$ cat config.mk
export PLATFORM = ihp-sg13g2
export DESIGN_NAME = bcd_key_arbiter_flat
export DESIGN_NICKNAME = d
export VERILOG_FILES = /design/src/rtl/bcd_key_if.sv /design/src/rtl/bcd_key_arbiter.sv /design/src/flat_wrapper.sv
export SDC_FILE = /design/constraint.sdc
export NUM_CORES = 1
export LEC_CHECK = 0
export CAP_MARGIN = 15
export CORE_ASPECT_RATIO = 0.6
export CORE_UTILIZATION = 30
export DETAILED_ROUTE_END_ITERATION = 10
export DONT_BUFFER_PORTS = 1
export GPL_TIMING_DRIVEN = 0
export PLACE_DENSITY_LB_ADDON = 0.08
export RECOVER_POWER = 100
export SLEW_MARGIN = 40
export SYNTH_ARGS = -nofsm -noshare
export SYNTH_HDL_FRONTEND = slang
export SYNTH_SLANG_ARGS = --single-unit
$ cat constraint.sdc
create_clock -name clk -period 4.3 [get_ports clk]
set_input_delay 0.43 -clock clk [delete_from_list [all_inputs] [get_ports clk]]
set_output_delay 0.43 -clock clk [all_outputs]
set_load 0.01 [all_outputs]
$ cat src/rtl/bcd_key_if.sv
// bcd_key_if: request/grant and BCD valid-ready bundle for bcd_key_arbiter
interface bcd_key_if;
    logic [9:0] req;
    logic       out_ready;
    logic       out_valid;
    logic [3:0] bcd;
    logic [9:0] grant;
    logic       timeout;
    modport master (output req, out_ready, input out_valid, bcd, grant, timeout);
    modport slave (input req, out_ready, output out_valid, bcd, grant, timeout);
endinterface

$ cat src/rtl/bcd_key_arbiter.sv
// bcd_key_arbiter: round-robin share of one BCD channel among ten decimal requests
module bcd_key_arbiter #(
    parameter int unsigned PTR_RESET = 0,
    parameter int unsigned TIMEOUT   = 16,
    parameter int unsigned CNT_W     = 8
) (
    input logic       clk,
    input logic       rst_n,
    bcd_key_if.slave  bus
);
    typedef enum logic {IDLE, HOLD} state_t;
    state_t state, state_nx;
    logic [3:0] idx, idx_nx, ptr, ptr_nx, inc;
    logic [CNT_W-1:0] wait_cnt, wait_nx;
    logic to_q, to_nx;
    logic [4:0] pi, pa;

    function automatic logic [4:0] pick(input logic [9:0] r, input logic [3:0] s);
        logic [4:0] res;
        logic [4:0] d;
        res = '0;
        for (int j = 9; j >= 0; j--) begin
            d = 5'(s) + 5'(j);
            d = d > 5'd9 ? d - 5'd10 : d;
            if (r[d[3:0]]) res = {1'b1, d[3:0]};
        end
        return res;
    endfunction

    assign inc = idx == 4'd9 ? 4'd0 : idx + 4'd1;
    assign bus.out_valid = state == HOLD;
    assign bus.bcd = state == HOLD ? idx : 4'd0;
    assign bus.grant = state == HOLD ? 10'd1 << idx : 10'd0;
    assign bus.timeout = to_q;

    always_ff @(posedge clk or negedge rst_n) begin
        if (!rst_n) begin
            state    <= IDLE;
            idx      <= 4'd0;
            ptr      <= 4'(PTR_RESET);
            wait_cnt <= '0;
            to_q     <= 1'b0;
        end else begin
            state    <= state_nx;
            idx      <= idx_nx;
            ptr      <= ptr_nx;
            wait_cnt <= wait_nx;
            to_q     <= to_nx;
        end
    end

    // An accept re-arbitrates in the same cycle from the slot after the served digit
    always_comb begin
        pi = pick(bus.req, ptr);
        pa = pick(bus.req, inc);
        state_nx = state;
        idx_nx = idx;
        ptr_nx = ptr;
        wait_nx = wait_cnt;
        to_nx = 1'b0;
        if (state == IDLE) begin
            state_nx = pi[4] ? HOLD : IDLE;
            idx_nx = pi[4] ? pi[3:0] : idx;
            wait_nx = '0;
        end else if (bus.out_ready) begin
            ptr_nx = inc;
            idx_nx = pa[4] ? pa[3:0] : idx;
            state_nx = pa[4] ? HOLD : IDLE;
            wait_nx = '0;
        end else if (TIMEOUT != 0 && wait_cnt == CNT_W'(TIMEOUT - 1)) begin
            ptr_nx = inc;
            state_nx = IDLE;
            to_nx = 1'b1;
        end else begin
            wait_nx = wait_cnt + CNT_W'(1);
        end
    end
endmodule

$ cat src/flat_wrapper.sv
// flat-port wrapper written by rule: the top's interface ports become plain ports
module bcd_key_arbiter_flat 
#(
    parameter int unsigned PTR_RESET = 0,
    parameter int unsigned TIMEOUT   = 16,
    parameter int unsigned CNT_W     = 8
)
  (clk, rst_n, bus_req, bus_out_ready, bus_out_valid, bus_bcd, bus_grant, bus_timeout);
  bcd_key_if bus_i ();
  input logic clk;
  input logic rst_n;
  input wire logic [$bits(bus_i.req)-1:0] bus_req;
  input wire logic [$bits(bus_i.out_ready)-1:0] bus_out_ready;
  output wire logic [$bits(bus_i.out_valid)-1:0] bus_out_valid;
  output wire logic [$bits(bus_i.bcd)-1:0] bus_bcd;
  output wire logic [$bits(bus_i.grant)-1:0] bus_grant;
  output wire logic [$bits(bus_i.timeout)-1:0] bus_timeout;
  assign bus_i.req = bus_req;
  assign bus_i.out_ready = bus_out_ready;
  assign bus_out_valid = bus_i.out_valid;
  assign bus_bcd = bus_i.bcd;
  assign bus_grant = bus_i.grant;
  assign bus_timeout = bus_i.timeout;
  bcd_key_arbiter #(.PTR_RESET(PTR_RESET), .TIMEOUT(TIMEOUT), .CNT_W(CNT_W)) u_core (.clk(clk), .rst_n(rst_n), .bus(bus_i));
endmodule
Word-level counts from Yosys, hierarchy flattened
Cells that the tools add are included.
{ "word_totals": {"reg_bits": 18, "input_bits": 13, "out_inout_bits": 16, "wordCells": 195} }
{ "classes": {"add_sub_neg": 40, "n_lt_le_gt_ge": 40, "n_eq_ne": 5, "shifts": 1, "muxes": 100, "n_reduce_logical": 4} }
{ "op_table": {"columns": ["cell", "count"], "rows": [
  ["$mux W4", 28],
  ["$lt A4 B5 Y1 const B", 20],
  ["$mux W5", 20],
  ["$gt A5 B4 Y1 const B", 18],
  ["$bmux W1 S4", 20],
  ["$sub A4 B4 Y4 const B", 20],
  ["$add A4 B3 Y5 const B", 8],
  ["$mux W1", 28],
  ["$mux W8", 3],
  ["$add A4 B2 Y5 const B", 4],
  ["$add A4 B4 Y5 const B", 4],
  ["$add A4 B1 Y5 const B", 2],
  ["$mux W10", 1],
  ["$shl A1 B4 Y10 const A", 1],
  ["$add A8 B1 Y8 const B", 1],
  ["$eq A8 B4 Y1 const B", 1],
  ["$gt A4 B4 Y1 const B", 2],
  ["$add A4 B1 Y4 const B", 1],
  ["$eq A4 B4 Y1 const B", 1],
  ["$ne A2 B2 Y1 const B", 2],
  ["$reduce_bool A2 Y1", 2],
  ["$ne A3 B3 Y1 const B", 1],
  ["$reduce_and A3 Y1", 1],
  ["$reduce_and A2 Y1", 1]
]} }

Longest topological paths before layout
Gate-level depths: netlist (run 1).
{ "depth": {"depth_word": 20, "ltp_mapped": 15, "mapped_depth_nobuf": 10} }

Worst setup path after synthesis (run 1)
Ideal clock, no wire load.
{ "synth_path": {"path_type": "input port to flip-flop", "from": "input bus_req[5]", "to": "register u_core.idx[1]", "setup_ns": 0.123, "arrival_time_ns": 1.813, "required_ns": 4.177, "setup_slack_ns": 2.364, "cell_stages": 13, "n_path_buf": 3, "cell_sequence": "buf_2 mux4_1 a21o_1 a21o_1 nand3_1 buf_1 nand3_1 nand3b_1 nor4_2 or3_2 buf_8 a221oi_1 a21oi_2"} }
{ "synth_via": {"elab_chain_cells": 15, "word_cells_on_any_way": 67, "classes_between": "eq/ne: 1; mux: 64; reduce/logical: 2"} }
{ "synth_rtl": {"columns": ["element", "line_no", "source"], "rows": [
  ["start: declaration", "flat_wrapper.sv:12", "input wire logic [$bits(bus_i.req)-1:0] bus_req;"],
  ["$bmux W1 S4", "bcd_key_arbiter.sv:25", "if (r[d[3:0]]) res = {1'b1, d[3:0]};"],
  ["$mux W1 (implied by the code)", "bcd_key_arbiter.sv:25", null],
  ["$mux W5 (10 in series)", "bcd_key_arbiter.sv:25", null],
  ["$mux W4", "bcd_key_arbiter.sv:67", "idx_nx = pa[4] ? pa[3:0] : idx;"],
  ["$mux W4", "bcd_key_arbiter.sv:65", "end else if (bus.out_ready) begin"],
  ["$mux W4", "bcd_key_arbiter.sv:61", "if (state == IDLE) begin"],
  ["end signal: assignment", "bcd_key_arbiter.sv:45", "idx <= idx_nx;"],
  ["end: declaration", "bcd_key_arbiter.sv:13", "logic [3:0] idx, idx_nx, ptr, ptr_nx, inc;"]
]} }
Parallel ways exist; a longest one is shown, timed or not. The select of a mux whose other input is x is not followed.
A chain may end at the register's enable or synchronous reset.

Worst setup path after layout (run 1)
{ "layout_path": {"from": "register u_core.ptr[0]", "to": "register u_core.idx[0]"} }
{ "layout_via": {"elab_chain_cells": 17, "word_cells_on_any_way": 73, "classes_between": "add/sub: 19; order compare: 10; mux: 42; reduce/logical: 2"} }
{ "layout_rtl": {"columns": ["element", "line_no", "source"], "rows": [
  ["start: declaration", "bcd_key_arbiter.sv:13", null],
  ["start signal: assignment", "bcd_key_arbiter.sv:40", "ptr <= 4'(PTR_RESET);"],
  ["start signal: assignment", "bcd_key_arbiter.sv:46", "ptr <= ptr_nx;"],
  ["$add A4 B4 Y5", "bcd_key_arbiter.sv:23", "d = 5'(s) + 5'(j);"],
  ["$sub A4 B4 Y4 / $gt A5 B4 Y1 (equally long branches)", "bcd_key_arbiter.sv:24", "d = d > 5'd9 ? d - 5'd10 : d;"],
  ["$mux W4", "bcd_key_arbiter.sv:24", null],
  ["$bmux W1 S4", "bcd_key_arbiter.sv:25", null],
  ["$mux W1 (implied by the code)", "bcd_key_arbiter.sv:25", null],
  ["$mux W5 (9 in series)", "bcd_key_arbiter.sv:25", null],
  ["$mux W5 *", "bcd_key_arbiter.sv:25", null],
  ["$reduce_bool A2 Y1 (no source line) / $mux W4 (equally long branches)", null, null],
  ["$reduce_and A3 Y1 (no source line) / $mux W4 (equally long branches)", null, null]
]} }
Every way passes the cells marked *; elsewhere a longest branch is shown, timed or not. The select of a mux whose other input is x is not followed.

==> results.cfg, run 1 <==
[min_path]
min-delay-start = u_core.wait_cnt[0]
hold-path-endpoint = u_core.wait_cnt[0]
whs_path_depth = 1
worst_hold_path_type = flip-flop to flip-flop

[worst_setup_path]
critPathCaptureType = flip-flop
reg2reg_from = u_core.ptr[0]
worstReg2RegEnd = u_core.idx[0]
cp_slowest_cell = sg13g2_nor4_1
startpoint_type = flip-flop
timing.critical_path.required_ns = 4.31
timing.reg2reg.setup_slack_ns = 0.60
crit_type = flip-flop to flip-flop
worst_path_largest_cell_delay_ns = 0.56
worstPathArrival_ns = 3.70
biggest_fanout_along_the_worst_timing_path = 8
timing.critical_path.mode_cell = sg13g2_buf_1
critPathBufInv = 10
worst_r2r_path_depth = 17
worst_path_dominant_cell_family = buffers and inverters
cp_cell_sequence = buf_16 -> buf_1 -> buf_16 -> buf_1 -> buf_1 -> buf_1 -> buf_1 -> buf_1 -> nor2_1 -> nor4_1 -> nand3_1 -> buf_1 -> nor4_1 -> or3_2 -> buf_8 -> o21ai_1 -> o21ai_1

[route]
dr.first_iter.drc_count = 414
drc_errors = 0
via_count = 6644
post_route_antenna_net_violation_count = 0
wire_per_inst_um = 41.5
avgViaCountPerCell = 7.43
metal4_wirelength_um = 1310
drt-pass1-iter-count = 5
metal3_length_um = 20900
wirelength_metal2_um = 13100
top_layer_used = Metal5
totalWireLength_um = 37100

[cts]
cts-resized-gates = 0
tritoncts = done
clkLatencyLatePin_ns = 0.14
cts.root.buffer_cell = sg13g2_buf_8
clock_slew_at_reported_path_ffs_ns = 0.03
postCtsSetupBuffers = 0
clock_path_buffers = 2
cts_hold_repair.buffers = 0
htree_num_levels = 2
tritoncts.num_buffers = 5
clock_sinks = 18

[global_routing]
grt-ovfl-total = 0
grt_pass1_wl_um = 53900
via_count_of_the_first_global_routing_pass = 6909
grt_util_all_layers = 0.108
largest_net_degree_at_the_start_of_global_routing = 19
grt_antenna_before_repair = 0

[synth]
synthesized_area_fraction_occupied_by_xor_and_xnor_cells = 0.0188
mapped_cell_area_um2 = 9250
postSynth.topFlopCell = sg13g2_dfrbpq_1
synth-simple-area-share = 0.417
post_synth_main_area_contributors = sg13g2_dfrbpq_1, sg13g2_mux2_1, sg13g2_o21ai_1, sg13g2_nand3_1, sg13g2_a21oi_1
yosys_register_bits = 18
synth_top_area_cell = sg13g2_dfrbpq_1
post_synth_mux_area_share = 0.0953
postSynthNetCount = 839
sequential_to_total_area_share_from_yosys_stat = 0.0953
ys_top_cells_by_count = sg13g2_o21ai_1, sg13g2_nand2_1, sg13g2_nor2_1, sg13g2_nand3_1, sg13g2_a21oi_1
compound_gate_fraction_of_synth_area = 0.238
yosysUniqueCellTypes = 40
synthCells = 826
syn-mean-instance-area_um2 = 11.2
yosys_warnings = 1
top_cell_type_s_share_of_synthesized_area = 0.0953
largest_family_of_logic_cells_by_synthesized_area = simple AND/OR/NAND/NOR gates
synthMostInstantiatedCell = sg13g2_o21ai_1

[floorplanning]
floorplan.rows = 35
well_tap_count = 0
start_util = 0.309
top_level_ports = 29
dieArea_um2 = 44800
design.core.area_um2 = 29900
die_h_um = 171
die_x_um = 262

[timing]
fmax_ghz = 0.271
tightestPinTransition_ns = 0.644
fin_crit_sh = 0.859
worst_hold_slack_ns = 0.306
hold_viol_final = 0
pins_over_their_fanout_limit = 0
finalSetupViolations = 0
rsz_0062_raised_after_global_routing = no
timing.max_slew.rel_slack = 0.743
layout_skew_ns = 0.00203
timing.setup.tns_ns = 0
final.min_clock_period_ns = 3.70
report.final.slew_viol_count = 0

[place]
port_buffers = 0
placed_cell_area_um2 = 9700
dp.final_hpwl_um = 31200
gp_congestion = 0.568

[power]
worst_ir_drop_vdd_v = 0.00371
p_leak_nw = 1280
power.density_cell_area_nw_per_um2 = 358
total_power_w = 0.00348

[job]
cap_viol_max_count = 0

[layout]
insertedDiodeCount = 0
flow.area_growth_from_synthesis_pct = 5.00
post_layout_inst_area_um2 = 9720
layout-drive-gt1-share = 0.0805
layout.nets = 907
finish.utilization = 0.325
fillCellCount = 2144

[outcome]
outcome = finished, final reports clean
[worst max path at each step]
stage / slack (ns) / from / to / cells past startpoint
after CTS: 1.09 / u_core.ptr[0] / u_core.idx[0] / 17
after global routing: 0.42 / u_core.ptr[0] / u_core.idx[0] / 17
after floorplan: 2.36 / bus_req[5] / u_core.idx[1] / 13
after detailed placement: 1.10 / u_core.ptr[0] / u_core.idx[0] / 17
after global placement: 1.79 / bus_req[4] / u_core.idx[1] / 12
final: 0.60 / u_core.ptr[0] / u_core.idx[0] / 17
[registers in the layout, indices dropped and copies added, names as in the netlist]
register and count:
u_core.wait_cnt 8, u_core.ptr 4, u_core.bus.timeout 1, u_core.bus.out_valid 1, u_core.idx 4
[final cells by class]
cell class              count  area [um^2]  area share
clock inverters             2         10.9     0.00112
clock buffers               5          118      0.0121
flip-flops and latches     18          882      0.0908
inverters                  20          111      0.0114
repair buffers             61          443      0.0456
multi-input cells         688         7090       0.730
plain buffers             100         1060       0.109
[power breakdown]
| group | internal [W] | switching, W | total (W) |
|---|---|---|---|
| logic | 0.00109 | 0.00196 | 0.00305 |
| clock network | 0.0000869 | 0.0000468 | 0.000135 |
| registers | 0.000278 | 0.0000170 | 0.000295 |
| total | 0.00145 | 0.00202 | 0.00348 |
[cells in the final DEF, fill, tap and decap left out, types with 2 or more instances in the layout]
cell               n
sg13g2_and3_1     11
sg13g2_nor3_1     29
sg13g2_or2_1      12
sg13g2_xor2_1      4
sg13g2_xnor2_1     8
sg13g2_mux2_1     37
sg13g2_a221oi_1   28
sg13g2_and2_1     38
sg13g2_a21o_1     20
sg13g2_nand3_1    62
sg13g2_nand4_1    14
sg13g2_a22oi_1    29
sg13g2_buf_16      2
sg13g2_nand2_2     4
sg13g2_nand3b_1   12
sg13g2_inv_1      21
sg13g2_buf_1     109
sg13g2_a21oi_1    61
sg13g2_nor2_1     70
sg13g2_nand2b_1   31
sg13g2_dfrbpq_1   18
sg13g2_or4_1       5
sg13g2_nor4_1     12
sg13g2_nor4_2      2
sg13g2_or3_1       6
sg13g2_and4_1      4
sg13g2_nor2b_1    33
sg13g2_buf_8      13
sg13g2_mux4_1      5
sg13g2_nand2b_2    2
sg13g2_o21ai_1    73
sg13g2_nand2_1    70
sg13g2_buf_4      10
sg13g2_nor2_2      2
sg13g2_buf_2      32
[worst register-to-register path, delay by kind of cell, from the launching register on]
kind,cells,stage delay (ns)
buffers and inverters,10,1.81
AND/OR/NAND/NOR,5,1.34
flip-flops,1,0.30
AO/OA/AOI/OAI,2,0.10
[metrics by stage]
stage               setup WS, ns  std cells
finish                     0.605        894
global route               0.421        894
CTS                         1.09        894
detailed placement          1.10        887
global placement            1.79        826
floorplan                   2.36        826
[layer usage]
layer,global-route usage,vias to the layer above
Metal5,0.0156,-
Metal1,-,3082
Metal4,0.00179,65
Metal3,0.220,293
Metal2,0.189,3204
[kinds of logic (layout without fill, tap and decap cells)]
logic type	Yosys count	after routing
xor+xnor	12	12
simple gates	421	421
mux	43	43
buf+inv	120	188
flops	18	18
compound gates	212	212
Power figures use the tool's default switching activity.
==> run 2: changes to the inputs <==
CELL_PAD_IN_SITES_DETAIL_PLACEMENT = 0   (was default)
CELL_PAD_IN_SITES_GLOBAL_PLACEMENT = 1   (was default)
==> run 2 against run 1 <==
  * Clock skew barely moved
  * Combinational power about the same
  * Clock power barely moved
  * Count of clock-buffer cells in the layout unchanged
  * First-iteration DRC count increased by 43%
  * Critical path depth fell by 1
  * Worst hold slack worse by 0.0029 ns
==> results.cfg, run 2 (synthesis results as in run 1) <==
[min_path]
worst_hold_path_type = flip-flop to flip-flop

[place]
gp_congestion = 0.550
preCtsSetupSlack_ns = 1.15
dp.final_hpwl_um = 30900
port_buffers = 0

[global_routing]
largest_net_degree_at_the_start_of_global_routing = 19
grt_antenna_before_repair = 0
grt-ovfl-total = 0
grt_util_all_layers = 0.109
grt_pass1_wl_um = 54300
via_count_of_the_first_global_routing_pass = 6942

[route]
drt-pass1-iter-count = 4
post_route_antenna_net_violation_count = 0
avgViaCountPerCell = 7.58
wire_per_inst_um = 41.6
drc_errors = 0
via_count = 6780
dr.first_iter.drc_count = 594
totalWireLength_um = 37200

[layout]
fillCellCount = 2132
regArea_um2 = 882
flow.area_growth_from_synthesis_pct = 4.88
layout-drive-gt1-share = 0.0794
finish.utilization = 0.324
insertedDiodeCount = 0
final_cell_mix = sg13g2_buf_1, sg13g2_o21ai_1, sg13g2_nor2_1, sg13g2_nand2_1, sg13g2_nand3_1
area_used_by_multi_input_combinational_logic_um2 = 7090
largest-register = u_core.wait_cnt
final_common_cell = sg13g2_buf_1
layout_top_registers = u_core.wait_cnt x8, u_core.idx x4, u_core.ptr x4
layout.nets = 907
number_of_flip_flops_in_the_largest_register = 8

[worst_setup_path]
timing.critical_path.mode_cell = sg13g2_buf_1
worst_path_largest_cell_delay_ns = 0.38
cp_slowest_cell = sg13g2_a221oi_1
worst_path_dominant_cell_family = buffers and inverters
worstPathArrival_ns = 3.37
cp_cell_sequence = buf_1 -> buf_1 -> buf_1 -> buf_1 -> buf_1 -> buf_1 -> buf_1 -> nand4_1 -> a221oi_1 -> and3_1 -> nand2b_1 -> nor4_1 -> or3_2 -> buf_1 -> a221oi_1 -> a21oi_2
critPathBufInv = 8
biggest_fanout_along_the_worst_timing_path = 8
startpoint_type = flip-flop
crit_type = flip-flop to flip-flop
critPathCaptureType = flip-flop
timing.critical_path.required_ns = 4.32

[cts]
cts-resized-gates = 0
postCtsSetupBuffers = 0
clock_sinks = 18
cts.root.buffer_cell = sg13g2_buf_8
cts_hold_repair.buffers = 0
htree_num_levels = 2
tritoncts = done
clock_path_buffers = 2
clkLatencyLatePin_ns = 0.14
clock_slew_at_reported_path_ffs_ns = 0.03
tritoncts.num_buffers = 5

[timing]
hold_viol_final = 0
pins_over_their_fanout_limit = 0
timing.max_slew.rel_slack = 0.800
tightestPinTransition_ns = 0.502
report.final.slew_viol_count = 0
fin_crit_sh = 0.780
layout_skew_ns = 0.00197
fmax_ghz = 0.298
post-route-worst-setup-slack_ns = 0.944
timing.setup.tns_ns = 0
rsz_0062_raised_after_global_routing = no
finalSetupViolations = 0
final.min_clock_period_ns = 3.36

[floorplanning]
floorplan.rows = 35
well_tap_count = 0
top_level_ports = 29
start_util = 0.309
design.core.area_um2 = 29900
die_h_um = 171
die_x_um = 262
dieArea_um2 = 44800

[power]
p_leak_nw = 1280
total_power_w = 0.00349
worst_ir_drop_vdd_v = 0.0101
power.density_cell_area_nw_per_um2 = 359

[outcome]
outcome = finished, final reports clean

[job]
cap_viol_max_count = 0
run 2: cell count changes in the layout (fill, tap and decap cells not counted):
cell             delta
sg13g2_nand2b_1     +1
sg13g2_nor4_1       -1
sg13g2_buf_1        +1
sg13g2_nand2b_2     -1
sg13g2_buf_8        -1
sg13g2_nor4_2       +1
run 2: layout make-up:
type / instances / area share
Multi-Input combinational cell: 688 / 0.731
Buffer: 100 / 0.108
Sequential cell: 18 / 0.0909
Timing Repair Buffer: 61 / 0.0456
Clock buffer: 5 / 0.0122
Inverter: 20 / 0.0114
Clock inverter: 2 / 0.00112
run 2: routing by layer:
layer / vias up / part of all wire / wire (um) / track usage
Metal5: - / 0.028 / 1050 / 0.00798
Metal3: 339 / 0.56 / 21000 / 0.222
Metal1: 3084 / - / - / -
Metal4: 57 / 0.039 / 1460 / 0.00139
Metal2: 3300 / 0.37 / 13700 / 0.199
run 2: power by group:
part | internal, W | switching [W]
Sequential | 0.000278 | 0.0000160
Combinational | 0.00109 | 0.00197
Clock | 0.0000870 | 0.0000478
Total | 0.00145 | 0.00203
run 2: through the flow:
step / hold slack [ns] / cells / cell area [um^2]
after CTS: 0.310 / 894 / 9820
after global placement: 0.293 / 826 / 9250
final: 0.303 / 894 / 9710
after global routing: 0.339 / 894 / 9710
after detailed placement: 0.303 / 887 / 9700
after floorplan: 0.277 / 826 / 9250
run 2: worst reg2reg max path, stage delays in order, from the launching register on:
cell and delay [ns]:
sg13g2_dfrbpq_1 0.17, sg13g2_buf_1 0.19, sg13g2_buf_1 0.18, sg13g2_buf_1 0.20, sg13g2_buf_1 0.14, sg13g2_buf_1 0.20, sg13g2_buf_1 0.19, sg13g2_buf_1 0.25
sg13g2_nand4_1 0.21, sg13g2_a221oi_1 0.38, sg13g2_and3_1 0.25, sg13g2_nand2b_1 0.16, sg13g2_nor4_1 0.25, sg13g2_or3_2 0.16, sg13g2_buf_1 0.15, sg13g2_a221oi_1 0.08
sg13g2_a21oi_2 0.08
run 2: worst paths after layout:
path                                          from                 end  slack, ns  cells past startpoint
worst min-delay path            u_core.wait_cnt[0]  u_core.wait_cnt[0]       0.30                      1
worst max register to register       u_core.idx[0]       u_core.idx[1]       0.94                     16
worst min register to register  u_core.wait_cnt[0]  u_core.wait_cnt[0]       0.30                      1
max in group asynchronous                    rst_n  u_core.bus.timeout       3.89                      0
worst max-delay path                 u_core.idx[0]       u_core.idx[1]       0.94                     16
min in group asynchronous                    rst_n       u_core.ptr[3]       0.39                      0
==> run 3: changes to the inputs <==
clock period = 2.9 ns   (was 4.3 ns; I/O delays follow)
==> run 3 against run 2 <==
  * Sequential share of layout area fell by 0.12 points
  * Sequential power rose by 48%
  * Combinational power up 51%
  * Die area did not move
  * First-iteration DRC count fell by 8.2%
  * Worst setup slack worse by 0.82 ns
  * Total power is 51% higher
  * Global-route usage is essentially flat
  * Core utilization rose by 0.42 points
  * Flip-flop and latch count is the same
  * Count of clock-buffer cells in the layout unchanged
  * Critical endpoint unchanged
  * Largest cell class unchanged
  * Largest power group unchanged
==> results.cfg, run 3 (synthesis results as in run 1) <==
[floorplanning]
start_util = 0.309
dieArea_um2 = 44800
well_tap_count = 0
top_level_ports = 29
die_x_um = 262
die_h_um = 171
floorplan.rows = 35
design.core.area_um2 = 29900

[cts]
tritoncts = done
cts.root.buffer_cell = sg13g2_buf_8
htree_num_levels = 2
clock_sinks = 18
clock_slew_at_reported_path_ffs_ns = 0.03
tritoncts.num_buffers = 5
clkLatencyLatePin_ns = 0.14
clock_path_buffers = 2
cts_hold_repair.buffers = 0

[timing]
fin_crit_sh = 0.957
report.final.slew_viol_count = 0
pins_over_their_fanout_limit = 0
hold_viol_final = 0
post-route-worst-setup-slack_ns = 0.124
layout_skew_ns = 0.00215
final.min_clock_period_ns = 2.78
fmax_ghz = 0.360
timing.setup.tns_ns = 0
finalSetupViolations = 0
tightestPinTransition_ns = 0.507
timing.max_slew.rel_slack = 0.798

[worst_setup_path]
critPathCaptureType = flip-flop
worstPathArrival_ns = 2.79
timing.critical_path.required_ns = 2.92
biggest_fanout_along_the_worst_timing_path = 8
worstReg2RegEnd = u_core.idx[1]
crit_type = flip-flop to flip-flop
startpoint_type = flip-flop
reg2reg_from = u_core.ptr[0]
worst_r2r_path_depth = 17
timing.reg2reg.setup_slack_ns = 0.12

[power]
total_power_w = 0.00526
worst_ir_drop_vdd_v = 0.0149
p_leak_nw = 1280
power.density_cell_area_nw_per_um2 = 534

[place]
preCtsSetupSlack_ns = -0.254
port_buffers = 0
gp_congestion = 0.550
dp.final_hpwl_um = 30900

[route]
wirelength_metal2_um = 13700
drc_errors = 0
avgViaCountPerCell = 7.58
post_route_antenna_net_violation_count = 0
top_layer_used = Metal5
metal3_length_um = 21100
dr.first_iter.drc_count = 545
totalWireLength_um = 37300
wire_per_inst_um = 41.5
via_count = 6812
metal4_wirelength_um = 1430
drt-pass1-iter-count = 5

[layout]
final_cell_mix = sg13g2_buf_1, sg13g2_o21ai_1, sg13g2_nor2_1, sg13g2_nand2_1, sg13g2_nand3_1
number_of_flip_flops_in_the_largest_register = 8
layout.nets = 912
finish.utilization = 0.329
final_common_cell = sg13g2_buf_1
layout-drive-gt1-share = 0.0957
largest-register = u_core.wait_cnt
layout_top_registers = u_core.wait_cnt x8, u_core.idx x4, u_core.ptr x4
fillCellCount = 2126
flow.area_growth_from_synthesis_pct = 6.25
insertedDiodeCount = 0

[job]
cap_viol_max_count = 0

[global_routing]
largest_net_degree_at_the_start_of_global_routing = 19
via_count_of_the_first_global_routing_pass = 6936
grt_util_all_layers = 0.109
grt-ovfl-total = 0
grt_pass1_wl_um = 54200
grt_antenna_before_repair = 0

[outcome]
outcome = finished, final reports clean

[min_path]
worst_hold_path_type = primary input to async pin
-- run 3: routing by layer --
metal	vias to the layer above	track usage
Metal5	-	0.00798
Metal4	52	0.00139
Metal3	365	0.221
Metal2	3306	0.199
Metal1	3089	-
-- run 3: cell type report --
cell class | instances | area [um^2] | share of cell area
Timing Repair Buffer | 66 | 492 | 0.0500
Clock buffer | 5 | 118 | 0.0120
Clock inverter | 2 | 10.9 | 0.00111
Sequential cell | 18 | 882 | 0.0897
Multi-Input combinational cell | 688 | 7120 | 0.724
Inverter | 20 | 111 | 0.0113
Buffer | 100 | 1100 | 0.112
-- run 3: worst max-delay path by stage --
stage / startpoint / to / slack, ns
final: u_core.ptr[0] / u_core.idx[1] / 0.12
after global routing: u_core.ptr[0] / u_core.idx[1] / -0.009
after global placement: u_core.ptr[0] / u_core.idx[0] / 0.48
after floorplan: bus_req[5] / u_core.idx[1] / 1.10
after detailed placement: u_core.ptr[0] / u_core.idx[1] / -0.25
after CTS: u_core.ptr[0] / u_core.idx[1] / 0.006
-- run 3: power by group --
| group | internal, W | switching (W) | total [W] |
|---|---|---|---|
| Sequential | 0.000412 | 0.0000239 | 0.000436 |
| Clock | 0.000129 | 0.0000710 | 0.000201 |
| Combinational | 0.00167 | 0.00295 | 0.00462 |
-- run 3: stage by stage --
step	area, um^2	instances	hold WS [ns]
after detailed placement	9700	887	0.303
after global placement	9250	826	0.293
after floorplan	9250	826	0.277
final	9830	899	0.250
after CTS	9830	894	0.255
after global routing	9830	899	0.246
-- run 3: critical path: stages, from the launching register on --
cell	delay (ns)
sg13g2_dfrbpq_1	0.26
sg13g2_buf_16	0.12
sg13g2_buf_2	0.15
sg13g2_buf_16	0.11
sg13g2_buf_2	0.14
sg13g2_buf_2	0.14
sg13g2_buf_1	0.20
sg13g2_buf_2	0.17
sg13g2_buf_2	0.17
sg13g2_nor2_1	0.11
sg13g2_nor4_2	0.23
sg13g2_nand3_1	0.13
sg13g2_buf_1	0.15
sg13g2_nor4_2	0.22
sg13g2_or3_2	0.16
sg13g2_buf_8	0.08
sg13g2_a221oi_1	0.04
sg13g2_a21oi_2	0.08
-- run 3: repair_timing --
action                                  CTS  global route
pin swaps                                 1             3
endpoints found under the setup margin    5             5
gates resized for setup                   2             4
cloned                                    0             0
setup buffers                             0             5
